Note: the PDK is modified. The flow below ran on IHP SG13G2 with a modified .lib file, in which the cells' delays, pin capacitances and power were randomly rescaled. The results are therefore not those of the original IHP SG13G2. The other PDK files (.lef, .gds, wire RC) are unchanged.

**src/rtl/mips_debug_unit.sv**
```systemverilog
// Host-driven debug controller: loads instruction words, runs or steps the core,
// then snapshots PC, cycle count and pipeline latches and streams them out byte-wise.
module mips_debug_unit #(
  parameter int len_data = 32,
  parameter int len_addr = 8,
  parameter int n_latch  = 4
) (
  input  logic                        clk,
  input  logic                        reset,
  input  logic [7:0]                  in_byte,
  input  logic                        in_valid,
  output logic                        in_ready,
  output logic [7:0]                  out_byte,
  output logic                        out_valid,
  input  logic                        out_ready,
  output logic                        cpu_enable,
  output logic                        debug_flag,
  output logic [len_addr-1:0]         out_addr_mem_inst,
  output logic [len_data-1:0]         out_ins_to_mem,
  output logic                        wea_ram_inst,
  input  logic [len_addr-1:0]         in_pc,
  input  logic                        in_halt_flag,
  input  logic [n_latch*len_data-1:0] in_latches
);

  localparam int nbytes      = len_data / 8;
  localparam int frame_bytes = (2 + n_latch) * nbytes;
  localparam int frame_w     = frame_bytes * 8;
  localparam int bw          = $clog2(nbytes) + 1;
  localparam int dw          = $clog2(frame_bytes) + 1;

  typedef enum logic [2:0] {
    IDLE, LOAD_CNT, LOAD_DATA, LOAD_WRITE, RUN, STEP, SNAP, DUMP
  } state_t;

  state_t               state, state_nx;
  logic [7:0]           word_n;
  logic [7:0]           words_done;
  logic [len_addr-1:0]  word_idx;
  logic [bw-1:0]        byte_cnt;
  logic [len_data-1:0]  ins_word;
  logic [len_data-1:0]  cycle_cnt;
  logic [frame_w-1:0]   frame;
  logic [frame_w-1:0]   snap_frame;
  logic [dw-1:0]        dump_cnt;
  logic                 accept;
  logic                 last_data_byte;
  logic                 last_dump_byte;

  assign accept            = in_valid && in_ready;
  assign last_data_byte    = (byte_cnt == bw'(nbytes - 1));
  assign last_dump_byte    = (dump_cnt == dw'(frame_bytes - 1));
  assign out_byte          = frame[frame_w-1 -: 8];
  assign out_ins_to_mem    = ins_word;
  assign out_addr_mem_inst = word_idx;

  always_ff @(posedge clk or posedge reset) begin
    if (reset) state <= IDLE;
    else       state <= state_nx;
  end

  always_comb begin
    state_nx = state;
    case (state)
      IDLE: if (accept) begin
        case (in_byte)
          8'h4C:   state_nx = LOAD_CNT;
          8'h43:   state_nx = RUN;
          8'h53:   state_nx = STEP;
          default: state_nx = IDLE;
        endcase
      end
      LOAD_CNT:   if (accept) state_nx = (in_byte == 8'd0) ? IDLE : LOAD_DATA;
      LOAD_DATA:  if (accept && last_data_byte) state_nx = LOAD_WRITE;
      LOAD_WRITE: state_nx = (words_done + 8'd1 == word_n) ? IDLE : LOAD_DATA;
      RUN:        if (in_halt_flag) state_nx = SNAP;
      STEP:       state_nx = SNAP;
      SNAP:       state_nx = DUMP;
      DUMP:       if (out_ready && last_dump_byte) state_nx = IDLE;
      default:    state_nx = IDLE;
    endcase
  end

  always_comb begin
    in_ready     = 1'b0;
    cpu_enable   = 1'b0;
    debug_flag   = 1'b0;
    wea_ram_inst = 1'b0;
    out_valid    = 1'b0;
    case (state)
      IDLE, LOAD_CNT: in_ready = 1'b1;
      LOAD_DATA: begin
        in_ready   = 1'b1;
        debug_flag = 1'b1;
      end
      LOAD_WRITE: begin
        debug_flag   = 1'b1;
        wea_ram_inst = 1'b1;
      end
      RUN, STEP: cpu_enable = 1'b1;
      DUMP:      out_valid  = 1'b1;
      default: ;
    endcase
  end

  // Frame is laid out MSB-first so the dump is a plain left shift: PC, counter, latch 0..n-1.
  always_comb begin
    snap_frame = '0;
    snap_frame[frame_w-1 -: len_data]          = len_data'(in_pc);
    snap_frame[frame_w-1-len_data -: len_data] = cycle_cnt;
    for (int k = 0; k < n_latch; k++)
      snap_frame[(n_latch-1-k)*len_data +: len_data] = in_latches[k*len_data +: len_data];
  end

  always_ff @(posedge clk or posedge reset) begin
    if (reset) begin
      word_n     <= '0;
      words_done <= '0;
      word_idx   <= '0;
      byte_cnt   <= '0;
      ins_word   <= '0;
      cycle_cnt  <= '0;
      frame      <= '0;
      dump_cnt   <= '0;
    end else begin
      if (cpu_enable && cycle_cnt != '1)
        cycle_cnt <= cycle_cnt + len_data'(1);
      case (state)
        LOAD_CNT: if (accept) begin
          word_n     <= in_byte;
          words_done <= '0;
          word_idx   <= '0;
          byte_cnt   <= '0;
        end
        LOAD_DATA: if (accept) begin
          ins_word <= (ins_word << 8) | len_data'(in_byte);
          byte_cnt <= last_data_byte ? '0 : byte_cnt + bw'(1);
        end
        LOAD_WRITE: begin
          word_idx   <= word_idx + len_addr'(1);
          words_done <= words_done + 8'd1;
        end
        SNAP: begin
          frame    <= snap_frame;
          dump_cnt <= '0;
        end
        DUMP: if (out_ready) begin
          frame    <= frame << 8;
          dump_cnt <= dump_cnt + dw'(1);
        end
        default: ;
      endcase
    end
  end

endmodule

```
**config.mk**
```make
export PLATFORM = ihp-sg13g2
export DESIGN_NAME = mips_debug_unit
export DESIGN_NICKNAME = d
export VERILOG_FILES = /design/src/rtl/mips_debug_unit.sv
export SDC_FILE = /design/constraint.sdc
export NUM_CORES = 1
export LEC_CHECK = 0
export BUFFER_PORTS_ARGS = -buffer_cell sg13g2_buf_2
export CAP_MARGIN = 20
export CORE_MARGIN = 20
export CORE_UTILIZATION = 57
export CTS_CLUSTER_DIAMETER = 80
export DETAILED_ROUTE_END_ITERATION = 10
export LIB_FILES = /design/modified/sg13g2_stdcell_typ_1p20V_25C.lib
export MAX_ROUTING_LAYER = Metal4
export PLACE_DENSITY_LB_ADDON = 0.2
export SYNTH_ARGS = -nofsm -noshare
export SYNTH_HDL_FRONTEND = slang
export SYNTH_SLANG_ARGS = --single-unit
```
**constraint.sdc**
```tcl
create_clock -name clk -period 14.9 [get_ports clk]
set_clock_uncertainty 0.2 [all_clocks]
set_input_delay 0 -clock clk [delete_from_list [all_inputs] [get_ports clk]]
set_output_delay 0 -clock clk [all_outputs]
set_load 0.01 [all_outputs]
```
**ihp-sg13g2_excerpts/config.mk**
```make
# Excerpt of ihp-sg13g2/config.mk
# A value set with ?= is a default, which the design's own settings replace.
export DONT_USE_CELLS += \
sg13g2_lgcp_1 \
sg13g2_sighold \
sg13g2_slgcp_1 \
sg13g2_dfrbp_2
export IO_PLACER_V ?= Metal2
export IO_PLACER_H ?= Metal3
export MIN_ROUTING_LAYER    ?= Metal2
export MAX_ROUTING_LAYER    ?= Metal5
```
**ihp-sg13g2_excerpts/tech.lef**
```lef
# Excerpt of ihp-sg13g2/lef/sg13g2_tech.lef
LAYER Metal2
  TYPE ROUTING ;
  DIRECTION VERTICAL ;
  PITCH 0.48 ;
  WIDTH 0.20 ;
END Metal2
LAYER Metal3
  TYPE ROUTING ;
  DIRECTION HORIZONTAL ;
  PITCH 0.42 ;
  WIDTH 0.20 ;
END Metal3
LAYER Metal4
  TYPE ROUTING ;
  DIRECTION VERTICAL ;
  PITCH 0.48 ;
  WIDTH 0.20 ;
END Metal4
LAYER Metal5
  TYPE ROUTING ;
  DIRECTION HORIZONTAL ;
  PITCH 0.42 ;
  WIDTH 0.20 ;
END Metal5
# Excerpt of ihp-sg13g2/lef/sg13g2_stdcell.lef
SITE CoreSite
  CLASS CORE ;
  SIZE 0.48 BY 3.78 ;
END CoreSite
```
**ihp-sg13g2_excerpts/setRC.tcl**
```tcl
# Excerpt of ihp-sg13g2/setRC.tcl
# kohm/um and pF/um, for estimates until the routed wires are extracted.
set_layer_rc -layer Metal2 -resistance 2.53519E-03 -capacitance 1.69121E-04
set_layer_rc -layer Metal3 -resistance 1.54329E-03 -capacitance 1.82832E-04
set_layer_rc -layer Metal4 -resistance 6.31424E-04 -capacitance 1.66454E-04
set_layer_rc -layer Metal5 -resistance 6.84051E-04 -capacitance 8.57431E-05
set_wire_rc -signal -resistance 2.07259E-03 -capacitance 1.73072E-04
set_wire_rc -clock -resistance 2.48603E-03 -capacitance 1.44812E-04
```
**ihp-sg13g2_excerpts/modified/cells.lib**
```liberty
/* modified .lib (not the original values) */
/* Excerpt of the modified library that the flow read. Cells: for some kinds of gate, the type with
   the most total area after synthesis. Some cells of the worst setup path after synthesis are
   included. Some of that path's arcs have their delay table, with only the index points near the
   path's slews and loads. Of an arc's conditions, only those that set its delay on the path are
   kept. Further tables are examples, with their first few index points only. Other cells,
   attributes and tables are omitted. */
/* /design/modified/sg13g2_stdcell_typ_1p20V_25C.lib (modified) */
library (sg13g2_stdcell_typ_1p20V_25C) {
  delay_model : table_lookup;
  capacitive_load_unit (1,pf);
  leakage_power_unit : "1pW";
  time_unit : "1ns";
  voltage_unit : "1V";
  nom_voltage : 1.2;
  power_lut_template (POWER_7x7ds1) {
    variable_1 : input_transition_time;
    variable_2 : total_output_net_capacitance;
  }
  lu_table_template (TIMING_DELAY_7x7ds1) {
    variable_1 : input_net_transition;
    variable_2 : total_output_net_capacitance;
  }
  power_lut_template (passive_POWER_7x1ds1) {
    variable_1 : input_transition_time;
  }
  cell (sg13g2_a22oi_1) {
    area : 10.8486;
    cell_leakage_power : 56.9346;
    pin (Y) {
      direction : "output";
      function : "!((A1*A2)+(B1*B2))";
      timing () {
        related_pin : "A1";
        timing_sense : negative_unate;
        timing_type : combinational;
        cell_rise (TIMING_DELAY_7x7ds1) {
          index_1 ("0.0186, 0.0966");
          index_2 ("0.001, 0.0234");
          values ( \
            "0.0913873, 0.313579", \
            "0.138627, 0.369867" \
          );
        }
      }
      internal_power () {
        related_pin : "B2";
        rise_power (POWER_7x7ds1) {
          index_1 ("0.0186, 0.0966");
          index_2 ("0.001, 0.0234, 0.039");
          values ( \
            "0.00292965, 0.00320629, 0.00319294", \
            "0.00262985, 0.00295029, 0.00301869" \
          );
        }
      }
    }
    pin (A1) {
      direction : "input";
      capacitance : 0.0037864;
    }
    pin (A2) {
      direction : "input";
      capacitance : 0.00377674;
    }
    pin (B1) {
      direction : "input";
      capacitance : 0.0037062;
    }
    pin (B2) {
      direction : "input";
      capacitance : 0.00367878;
    }
  }
  cell (sg13g2_and2_1) {
    area : 9.072;
    cell_leakage_power : 55.044;
    pin (X) {
      direction : "output";
      function : "(A*B)";
      timing () {
        related_pin : "A";
        timing_sense : positive_unate;
        timing_type : combinational;
        cell_rise (TIMING_DELAY_7x7ds1) {
          index_1 ("0.0186, 0.0966");
          index_2 ("0.001, 0.0234, 0.039");
          values ( \
            "0.0934795, 0.190466, 0.252087", \
            "0.138867, 0.237225, 0.29874" \
          );
        }
      }
    }
    pin (A) {
      direction : "input";
      capacitance : 0.00249171;
    }
    pin (B) {
      direction : "input";
      capacitance : 0.0024854;
    }
  }
  cell (sg13g2_buf_1) {
    area : 7.2576;
    cell_leakage_power : 50.7458;
    pin (X) {
      direction : "output";
      function : "A";
      timing () {
        related_pin : "A";
        timing_sense : positive_unate;
        timing_type : combinational;
        cell_rise (TIMING_DELAY_7x7ds1) {
          index_1 ("0.0186, 0.0966, 0.174");
          index_2 ("0.001, 0.0234, 0.039");
          values ( \
            "0.0934377, 0.216792, 0.298715", \
            "0.155992, 0.280549, 0.362605", \
            "0.195121, 0.321065, 0.402965" \
          );
        }
      }
    }
    pin (A) {
      direction : "input";
      capacitance : 0.00319138;
    }
  }
  cell (sg13g2_dfrbpq_1) {
    area : 48.9888;
    cell_leakage_power : 306.31;
    pin (Q) {
      direction : "output";
      function : "IQ";
      timing () {
        related_pin : "CLK";
        timing_sense : non_unate;
        timing_type : rising_edge;
        cell_rise (TIMING_DELAY_7x7ds1) {
          index_1 ("0.0186, 0.0966");
          index_2 ("0.0234, 0.039");
          values ( \
            "0.232634, 0.278116", \
            "0.272687, 0.318291" \
          );
        }
      }
    }
    pin (CLK) {
      direction : "input";
      capacitance : 0.00362828;
      internal_power () {
        rise_power (passive_POWER_7x1ds1) {
          index_1 ("0.0186, 0.0966, 0.174");
          values ( \
            "0.0118201, 0.0114067, 0.011435" \
          );
        }
      }
    }
    pin (D) {
      direction : "input";
      capacitance : 0.0018597;
    }
    pin (RESET_B) {
      direction : "input";
      capacitance : 0.00666352;
    }
    ff (IQ,IQN) {
      clear : "RESET_B'";
      clocked_on : "CLK";
      next_state : "D";
    }
  }
  cell (sg13g2_inv_1) {
    area : 5.4432;
    cell_leakage_power : 36.5419;
    pin (Y) {
      direction : "output";
      function : "!(A)";
      timing () {
        related_pin : "A";
        timing_sense : negative_unate;
        timing_type : combinational;
        cell_rise (TIMING_DELAY_7x7ds1) {
          index_1 ("0.0186, 0.0966, 0.174");
          index_2 ("0.001, 0.0234");
          values ( \
            "0.0324922, 0.134137", \
            "0.0629368, 0.201259", \
            "0.0781457, 0.254427" \
          );
        }
      }
    }
    pin (A) {
      direction : "input";
      capacitance : 0.00407178;
    }
  }
  cell (sg13g2_mux2_1) {
    area : 18.144;
    cell_leakage_power : 110.853;
    pin (X) {
      direction : "output";
      function : "(!S*A0)+(S*A1)";
      timing () {
        related_pin : "A0";
        timing_sense : positive_unate;
        timing_type : combinational;
        cell_rise (TIMING_DELAY_7x7ds1) {
          index_1 ("0.0186, 0.0966");
          index_2 ("0.001, 0.0234, 0.039");
          values ( \
            "0.132196, 0.250364, 0.32464", \
            "0.191621, 0.310345, 0.384783" \
          );
        }
      }
    }
    pin (A0) {
      direction : "input";
      capacitance : 0.00386496;
    }
    pin (A1) {
      direction : "input";
      capacitance : 0.00400961;
    }
    pin (S) {
      direction : "input";
      capacitance : 0.00701993;
    }
  }
  cell (sg13g2_nand2_1) {
    area : 7.2576;
    cell_leakage_power : 53.6221;
    pin (Y) {
      direction : "output";
      function : "!(A*B)";
      internal_power () {
        related_pin : "B";
        rise_power (POWER_7x7ds1) {
          index_1 ("0.0186, 0.0966");
          index_2 ("0.001, 0.0234, 0.039");
          values ( \
            "0.00245523, 0.00264093, 0.00260987", \
            "0.00226322, 0.00246959, 0.00247613" \
          );
        }
      }
    }
    pin (A) {
      direction : "input";
      capacitance : 0.00427118;
    }
    pin (B) {
      direction : "input";
      capacitance : 0.00440762;
    }
  }
  cell (sg13g2_nand4_1) {
    area : 10.8864;
    pin (Y) {
      direction : "output";
      function : "!(A*B*C*D)";
      timing () {
        related_pin : "D";
        timing_sense : negative_unate;
        timing_type : combinational;
        cell_fall (TIMING_DELAY_7x7ds1) {
          index_1 ("0.3294, 0.6408");
          index_2 ("0.001, 0.0234");
          values ( \
            "0.215011, 0.499161", \
            "0.264564, 0.595552" \
          );
        }
      }
    }
    pin (A) {
      direction : "input";
      capacitance : 0.00424912;
    }
    pin (B) {
      direction : "input";
      capacitance : 0.0044553;
    }
    pin (C) {
      direction : "input";
      capacitance : 0.00448302;
    }
    pin (D) {
      direction : "input";
      capacitance : 0.00443902;
    }
  }
  cell (sg13g2_nor2_1) {
    area : 7.2576;
    cell_leakage_power : 46.4372;
    pin (Y) {
      direction : "output";
      function : "!(A+B)";
    }
    pin (A) {
      direction : "input";
      capacitance : 0.00431777;
    }
    pin (B) {
      direction : "input";
      capacitance : 0.00414507;
    }
  }
  cell (sg13g2_nor3_2) {
    area : 16.3296;
    pin (Y) {
      direction : "output";
      function : "!(A+B+C)";
      timing () {
        related_pin : "C";
        timing_sense : negative_unate;
        timing_type : combinational;
        cell_rise (TIMING_DELAY_7x7ds1) {
          index_1 ("0.174, 0.3294");
          index_2 ("0.001, 0.0468, 0.078");
          values ( \
            "0.150824, 0.564206, 0.812414", \
            "0.186098, 0.671054, 0.926793" \
          );
        }
      }
    }
    pin (A) {
      direction : "input";
      capacitance : 0.00817876;
    }
    pin (B) {
      direction : "input";
      capacitance : 0.00816756;
    }
    pin (C) {
      direction : "input";
      capacitance : 0.00791203;
    }
  }
  cell (sg13g2_o21ai_1) {
    area : 9.072;
    cell_leakage_power : 54.4552;
    pin (Y) {
      direction : "output";
      function : "!((A1+A2)*B1)";
      timing () {
        related_pin : "A1";
        timing_sense : negative_unate;
        timing_type : combinational;
        cell_rise (TIMING_DELAY_7x7ds1) {
          index_1 ("0.0186, 0.0966, 0.174");
          index_2 ("0.001, 0.0234, 0.039");
          values ( \
            "0.0728572, 0.243753, 0.360773", \
            "0.10393, 0.279075, 0.396402", \
            "0.124134, 0.309304, 0.427061" \
          );
        }
      }
    }
    pin (A1) {
      direction : "input";
      capacitance : 0.00418072;
    }
    pin (A2) {
      direction : "input";
      capacitance : 0.00414234;
    }
    pin (B1) {
      direction : "input";
      capacitance : 0.00397994;
    }
  }
  cell (sg13g2_or4_1) {
    area : 14.5152;
    cell_leakage_power : 65.7778;
    pin (X) {
      direction : "output";
      function : "(A+B+C+D)";
      timing () {
        related_pin : "A";
        timing_sense : positive_unate;
        timing_type : combinational;
        cell_rise (TIMING_DELAY_7x7ds1) {
          index_1 ("0.0186, 0.0966");
          index_2 ("0.001, 0.0234, 0.039");
          values ( \
            "0.115511, 0.234597, 0.310153", \
            "0.189177, 0.308002, 0.383584" \
          );
        }
      }
    }
    pin (A) {
      direction : "input";
      capacitance : 0.00256197;
    }
    pin (B) {
      direction : "input";
      capacitance : 0.00247218;
    }
    pin (C) {
      direction : "input";
      capacitance : 0.00243975;
    }
    pin (D) {
      direction : "input";
      capacitance : 0.00235847;
    }
  }
  cell (sg13g2_xnor2_1) {
    area : 14.5152;
    cell_leakage_power : 173.343;
    pin (Y) {
      direction : "output";
      function : "!(A^B)";
      timing () {
        related_pin : "B";
        timing_sense : positive_unate;
        timing_type : combinational;
        when : "A";
        cell_fall (TIMING_DELAY_7x7ds1) {
          index_1 ("0.174, 0.3294");
          index_2 ("0.001, 0.0234, 0.039");
          values ( \
            "0.228289, 0.401809, 0.5186", \
            "0.282836, 0.461186, 0.577678" \
          );
        }
      }
    }
    pin (A) {
      direction : "input";
      capacitance : 0.00787051;
    }
    pin (B) {
      direction : "input";
      capacitance : 0.00712363;
    }
  }
}
```
The following results are with the modified .lib, not the original.
======== The excerpt's cells in the synthesized netlist ========
instances and area
  library cell      number  area of all instances (µm²)
  dfrbpq_1          292     14304.7
  nand2_1           311     2257.1
  a22oi_1           162     1757.5
  mux2_1            41      743.9
  buf_1             89      645.9
  o21ai_1           59      535.2
  and2_1            42      381.0
  xnor2_1           26      377.4
  inv_1             49      266.7
  nor2_1            36      261.3
  nand4_1           21      228.6
  nor3_2            2       32.7
  or4_1             2       29.0
  other types (20)  147     1556.8
  all cells         1279    23377.9

======== Worst setup path after synthesis, arc by arc ========
Ideal clock, no wire load.
launch
  path type ............................... register -> register
  launch clock arrival .................... 0.0000 ns
arc by arc
  library cell  timing arc  edge in and out  input slew (ns)  fanout  load (pF)  cell delay (ns)
  dfrbpq_1      CLK->Q      rise->rise       0.0000           6       0.0292     0.2399
  nand4_1       A->Y        rise->fall       0.1325           3       0.0202     0.3631
  nor3_2        B->Y        fall->rise       0.3627           7       0.0322     0.5415
  nand4_1       D->Y        rise->fall       0.4756           2       0.0144     0.4211
  nor3_2        C->Y        fall->rise       0.3119           4       0.0211     0.3914
  nand4_1       D->Y        rise->fall       0.3643           1       0.0071     0.2993
  xnor2_1       B->Y        fall->fall       0.1930           1       0.0019     0.2417
at the end point
  arrival time ............................ 2.4980 ns
  required time ........................... 14.5543 ns
  setup slack ............................. 12.0563 ns

The following results are with the modified .lib, not the original.
==> impl.org <==
** Worst setup path
- Slowest CP cell :: sg13g2_nor3_1
- Critical-path maximum fanout :: 8
- Critical Path Start Type :: flop
- In this run the critical register-to-register path is launched from state[1]$_DFFE_PP0P_.
- The cell that appears most often on the critical path is sg13g2_buf_1.
- Sequence of cells on the critical path :: inv_1 -> nor3_1 -> buf_1 -> buf_1 -> buf_1 -> buf_1 -> buf_1 -> a22oi_1 -> nand2_1
- Worst path bufs/invs :: 6
- Setup crit end kind :: flop
- Measured in cells, the most critical reg-to-reg path has a length of 9.
- The critical path in this run is classified as flop to flop.
- Across all register-to-register paths, the minimum setup slack is 10.55 ns.
- At the worst endpoint, the arrival time is 4.76 ns.
- The cell family contributing the most delay on the critical path is buffers and inverters.
- In this design, the stage delay of the slowest critical-path cell is 0.85 ns.
- Endpoint of the most critical register-to-register path :: frame[84]$_DFFE_PP0P_
- For the worst setup path, the data required time is 15.31 ns.

** Synthesis
- For this run, the number of Yosys warnings is 1.
- Synthesized instance count :: 1279
- Counting every net in the synthesized netlist gives 1428.
- A synthesized cell averages 18.3 sq um.
- After Yosys synthesis, XOR and XNOR cells account for 2.67% of the synthesized area.
- In this run the biggest area consumer among cell types represents 61.2% of the synthesized area.
- Cells taking the most area after synthesis :: sg13g2_dfrbpq_1 61%, sg13g2_nand2_1 9.7%, sg13g2_a22oi_1 7.5%
- Multiplexer fraction of the synthesized cell area :: 3.18%
- Compound-Gate Fraction of Synth Area :: 12.1%
- Fraction of the yosys area taken by sequential cells :: 61.2%
- Summed over all instances, the cell type with the most area after synthesis is sg13g2_dfrbpq_1.
- The synthesized netlist contains 33 unique library cells.
- Most common flop cell mapped by yosys :: sg13g2_dfrbpq_1
- The synthesized netlist occupies a cell area of 23400 sq um.
- Flip-flop and latch count after synthesis :: 292
- By area, the combinational part of the netlist is dominated by simple AND/OR/NAND/NOR gates.
- Synthesized-area fraction occupied by and/or/nand/nor cells :: 16.5%

** Detailed routing
- For this block, wires on Metal2 add up to 28.1 mm.
- Via Count :: 10.9k
- Top routing layer in use :: Metal4
- The routed design uses 19.9 mm of Metal3 wire.
- After the first detailed-routing iteration, the DRC count stood at 659.
- After detailed routing, the number of remaining DRC violations is 0.
- Total wirelength of the detailed-routed design :: 49.9 mm
- The count of nets left with antenna violations once routing finished came out at 0.
- Detailed routing placed a total of 1.83 mm of wire on Metal4.
- Dividing the detail-routed wire length by the instance count gives 28.8 um.
- The first TritonRoute pass finished after 5 iterations.
- Number of vias per cell after detailed routing :: 6.29

** Hold path
- Along the worst hold path, the cell count comes to 2.
- For hold timing, the worst endpoint is frame[57]$_DFFE_PP0P_.
- Type of the most critical hold path :: flop to flop
- Min-Delay Startpoint :: frame[49]$_DFFE_PP0P_

** Pwr
- In this run the power density over the cells is 78.2 nW/um^2.
- Reported leakage power :: 536 nW
- Final total power :: 2.35 mW
- IR analysis of the VDD net gives a maximum drop of 4440 uV.

** STA
- Setup repair after global routing missed its margin :: no
- The max-slew violation total from the final report was 0.
- Final count of hold timing violations :: 0
- Worst-Margin Slew :: 0.908 ns
- Final period util :: 29.2%
- Final-layout setup total negative slack :: 0 ns
- Setup violations remaining at the end of the flow were counted as 0.
- Based on the critical path, the design can be clocked at up to 230 MHz.
- Measured against its own limit, the worst slew margin works out to 63.8%.
- Tmin final :: 4.35 ns
- The max-fanout violation count came to 0.

** Place
- The wire-length estimate of the detail-placed layout is 34.8 mm.
- Buffers placed on the I/O ports in this run total 201.
- The congestion estimate from routability-driven global placement came to 0.700.

** Clock network
- The clock reaches the later pin of the worst-skew pair after 0.74 ns.
- The tree is rooted in a sg13g2_buf_8.
- Post-CTS Resized :: 0
- TritonCTS built the clock tree.
- The clock drives 292 sinks.
- Number of buffers on the longest clock path :: 3
- TritonCTS created 46 clock buffers.
- In this run the number of H-tree levels came out at 3.
- Clock-pin slew was measured on the worst setup and hold paths at 0.06 ns.

** Global route
- The first global-routing pass estimated 77.4 mm of wire.
- GR Util All Layers :: 15.2%
- Via count of the first global-routing pass :: 11.3k
- Leftover overflow at the end of global routing :: 0
- Antenna violations before repair :: 0
- Entering global routing, the biggest net connects 9 pins.

** Finish
- Share of cells above drive strength 1 :: 14.9%
- The net count of the finished layout is 1877.
- Relative to the synthesized area, the layout overhead comes to 28.5%.
- Most frequent standard cell in the layout excluding fill and tap cells :: sg13g2_nand2_1
- 0 antenna diodes ended up in the layout.
- Highest-count cells in the layout ignoring fill and taps :: 311 x sg13g2_nand2_1, 292 x sg13g2_dfrbpq_1, 201 x sg13g2_buf_2

** Job
- Max-cap violations in this run came to 0.

** Die
- Die outline width :: 243 um
- In this run the count of I/O pins placed on the die edge is 202.
- Area of the core :: 39700 sq um
- The floorplan has 52 rows.
- For this configuration, the core starts out at a cell density of 58.9%.
- The die covers 58800 sq um.
- Across the placement rows, the number of tap cells is 0.
- The die is 243 um tall.

** Outcome
- Run status :: complete, no violations
state kept, by name (all words and copies together), names as in the netlist:
| register | cells |
|---|---|
| out_addr_mem_inst | 8 |
| word_n | 8 |
| words_done | 8 |
| dump_cnt | 6 |
| byte_cnt | 3 |
| state | 3 |
| frame | 192 |
| cycle_cnt | 32 |
| out_ins_to_mem | 32 |
power by group:
group	total [mW]	switching (mW)	internal, mW
clock network	0.764	0.281	0.482
logic	0.287	0.133	0.154
registers	1.30	0.0543	1.24
total	2.35	0.469	1.88
worst max-delay path by stage:
stage | startpoint | cells after the start | endpoint | slack (ns)
2_1_floorplan | reset | 1 | byte_cnt[0]$_DFFE_PP0P_ | 4.26
3_3_place_gp | state[1]$_DFFE_PP0P_ | 9 | frame[87]$_DFFE_PP0P_ | 10.79
3_5_place_dp | state[1]$_DFFE_PP0P_ | 9 | frame[83]$_DFFE_PP0P_ | 10.55
4_1_cts | state[1]$_DFFE_PP0P_ | 9 | frame[83]$_DFFE_PP0P_ | 10.54
5_1_grt | state[1]$_DFFE_PP0P_ | 9 | frame[81]$_DFFE_PP0P_ | 10.18
6_report | state[1]$_DFFE_PP0P_ | 9 | frame[84]$_DFFE_PP0P_ | 10.55
area by class of cell:
| type | count | area (sq um) |
|---|---|---|
| clock inverter | 1 | 10.9 |
| sequential | 292 | 14300 |
| fill | 1536 | 9680 |
| clock buffer | 49 | 2030 |
| multi-input combinational | 840 | 8070 |
| inverter | 49 | 267 |
| timing repair buffer | 499 | 5370 |
metal layers:
metal   vias to the layer above  global-route usage (%)
Metal1                     5531                       -
Metal2                     5076                    29.5
Metal3                      273                    15.5
Metal4                        0                   0.586
Metal5                        -                       -
tightest hold or removal path: cells and delay by family (launching register included):
| family | cells | cell delay (ns) |
|---|---|---|
| AND/OR/NAND/NOR | 2 | 0.12 |
| flip-flops | 1 | 0.20 |
stage by stage:
step | utilization (%) | setup WS, ns | std cells | hold slack, ns | instance area [sq um]
after floorplan | - | 4.26 | 1279 | -0.0600 | 23400
after global placement | 64.3 | 10.79 | 1528 | 0.122 | 25500
after detailed placement | 64.3 | 10.55 | 1528 | 0.129 | 25500
after CTS | 75.6 | 10.54 | 1730 | 0.0939 | 30000
after global routing | 75.6 | 10.18 | 1730 | 0.0934 | 30000
final | 75.6 | 10.55 | 1730 | 0.143 | 30000
repair_timing:
| item | CTS | global route |
|---|---|---|
| setup buffers | 0 | 0 |
| hold endpoints to repair | 176 | 0 |
| hold buffers | 152 | 0 |
| endpoints found under the setup margin | 0 | 0 |
synth_stat cells, types with 3 or more instances:
| cell type | number |
|---|---|
| sg13g2_xnor2_1 | 26 |
| sg13g2_nor2b_1 | 4 |
| sg13g2_a21oi_1 | 52 |
| sg13g2_nor3_1 | 8 |
| sg13g2_inv_1 | 49 |
| sg13g2_nand2b_1 | 5 |
| sg13g2_nand2_1 | 311 |
| sg13g2_xor2_1 | 17 |
| sg13g2_nor2_1 | 36 |
| sg13g2_and3_1 | 6 |
| sg13g2_buf_1 | 89 |
| sg13g2_a22oi_1 | 162 |
| sg13g2_nand3_1 | 27 |
| sg13g2_nand4_1 | 21 |
| sg13g2_and4_1 | 5 |
| sg13g2_dfrbpq_1 | 292 |
| sg13g2_o21ai_1 | 59 |
| sg13g2_and2_1 | 42 |
| sg13g2_mux2_1 | 41 |
| sg13g2_a21o_1 | 3 |
| sg13g2_buf_2 | 8 |
cell families (layout without fill, tap and decap cells):
group                     after synthesis  after routing
AOI/OAI and AO/OA                     278            278
xor gates and xnor gates               43             43
buffers and inverters                 147            598
DFF                                   292            292
muxes                                  41             41
and+or+nand+nor                       478            478
Power figures use the tool's default switching activity.
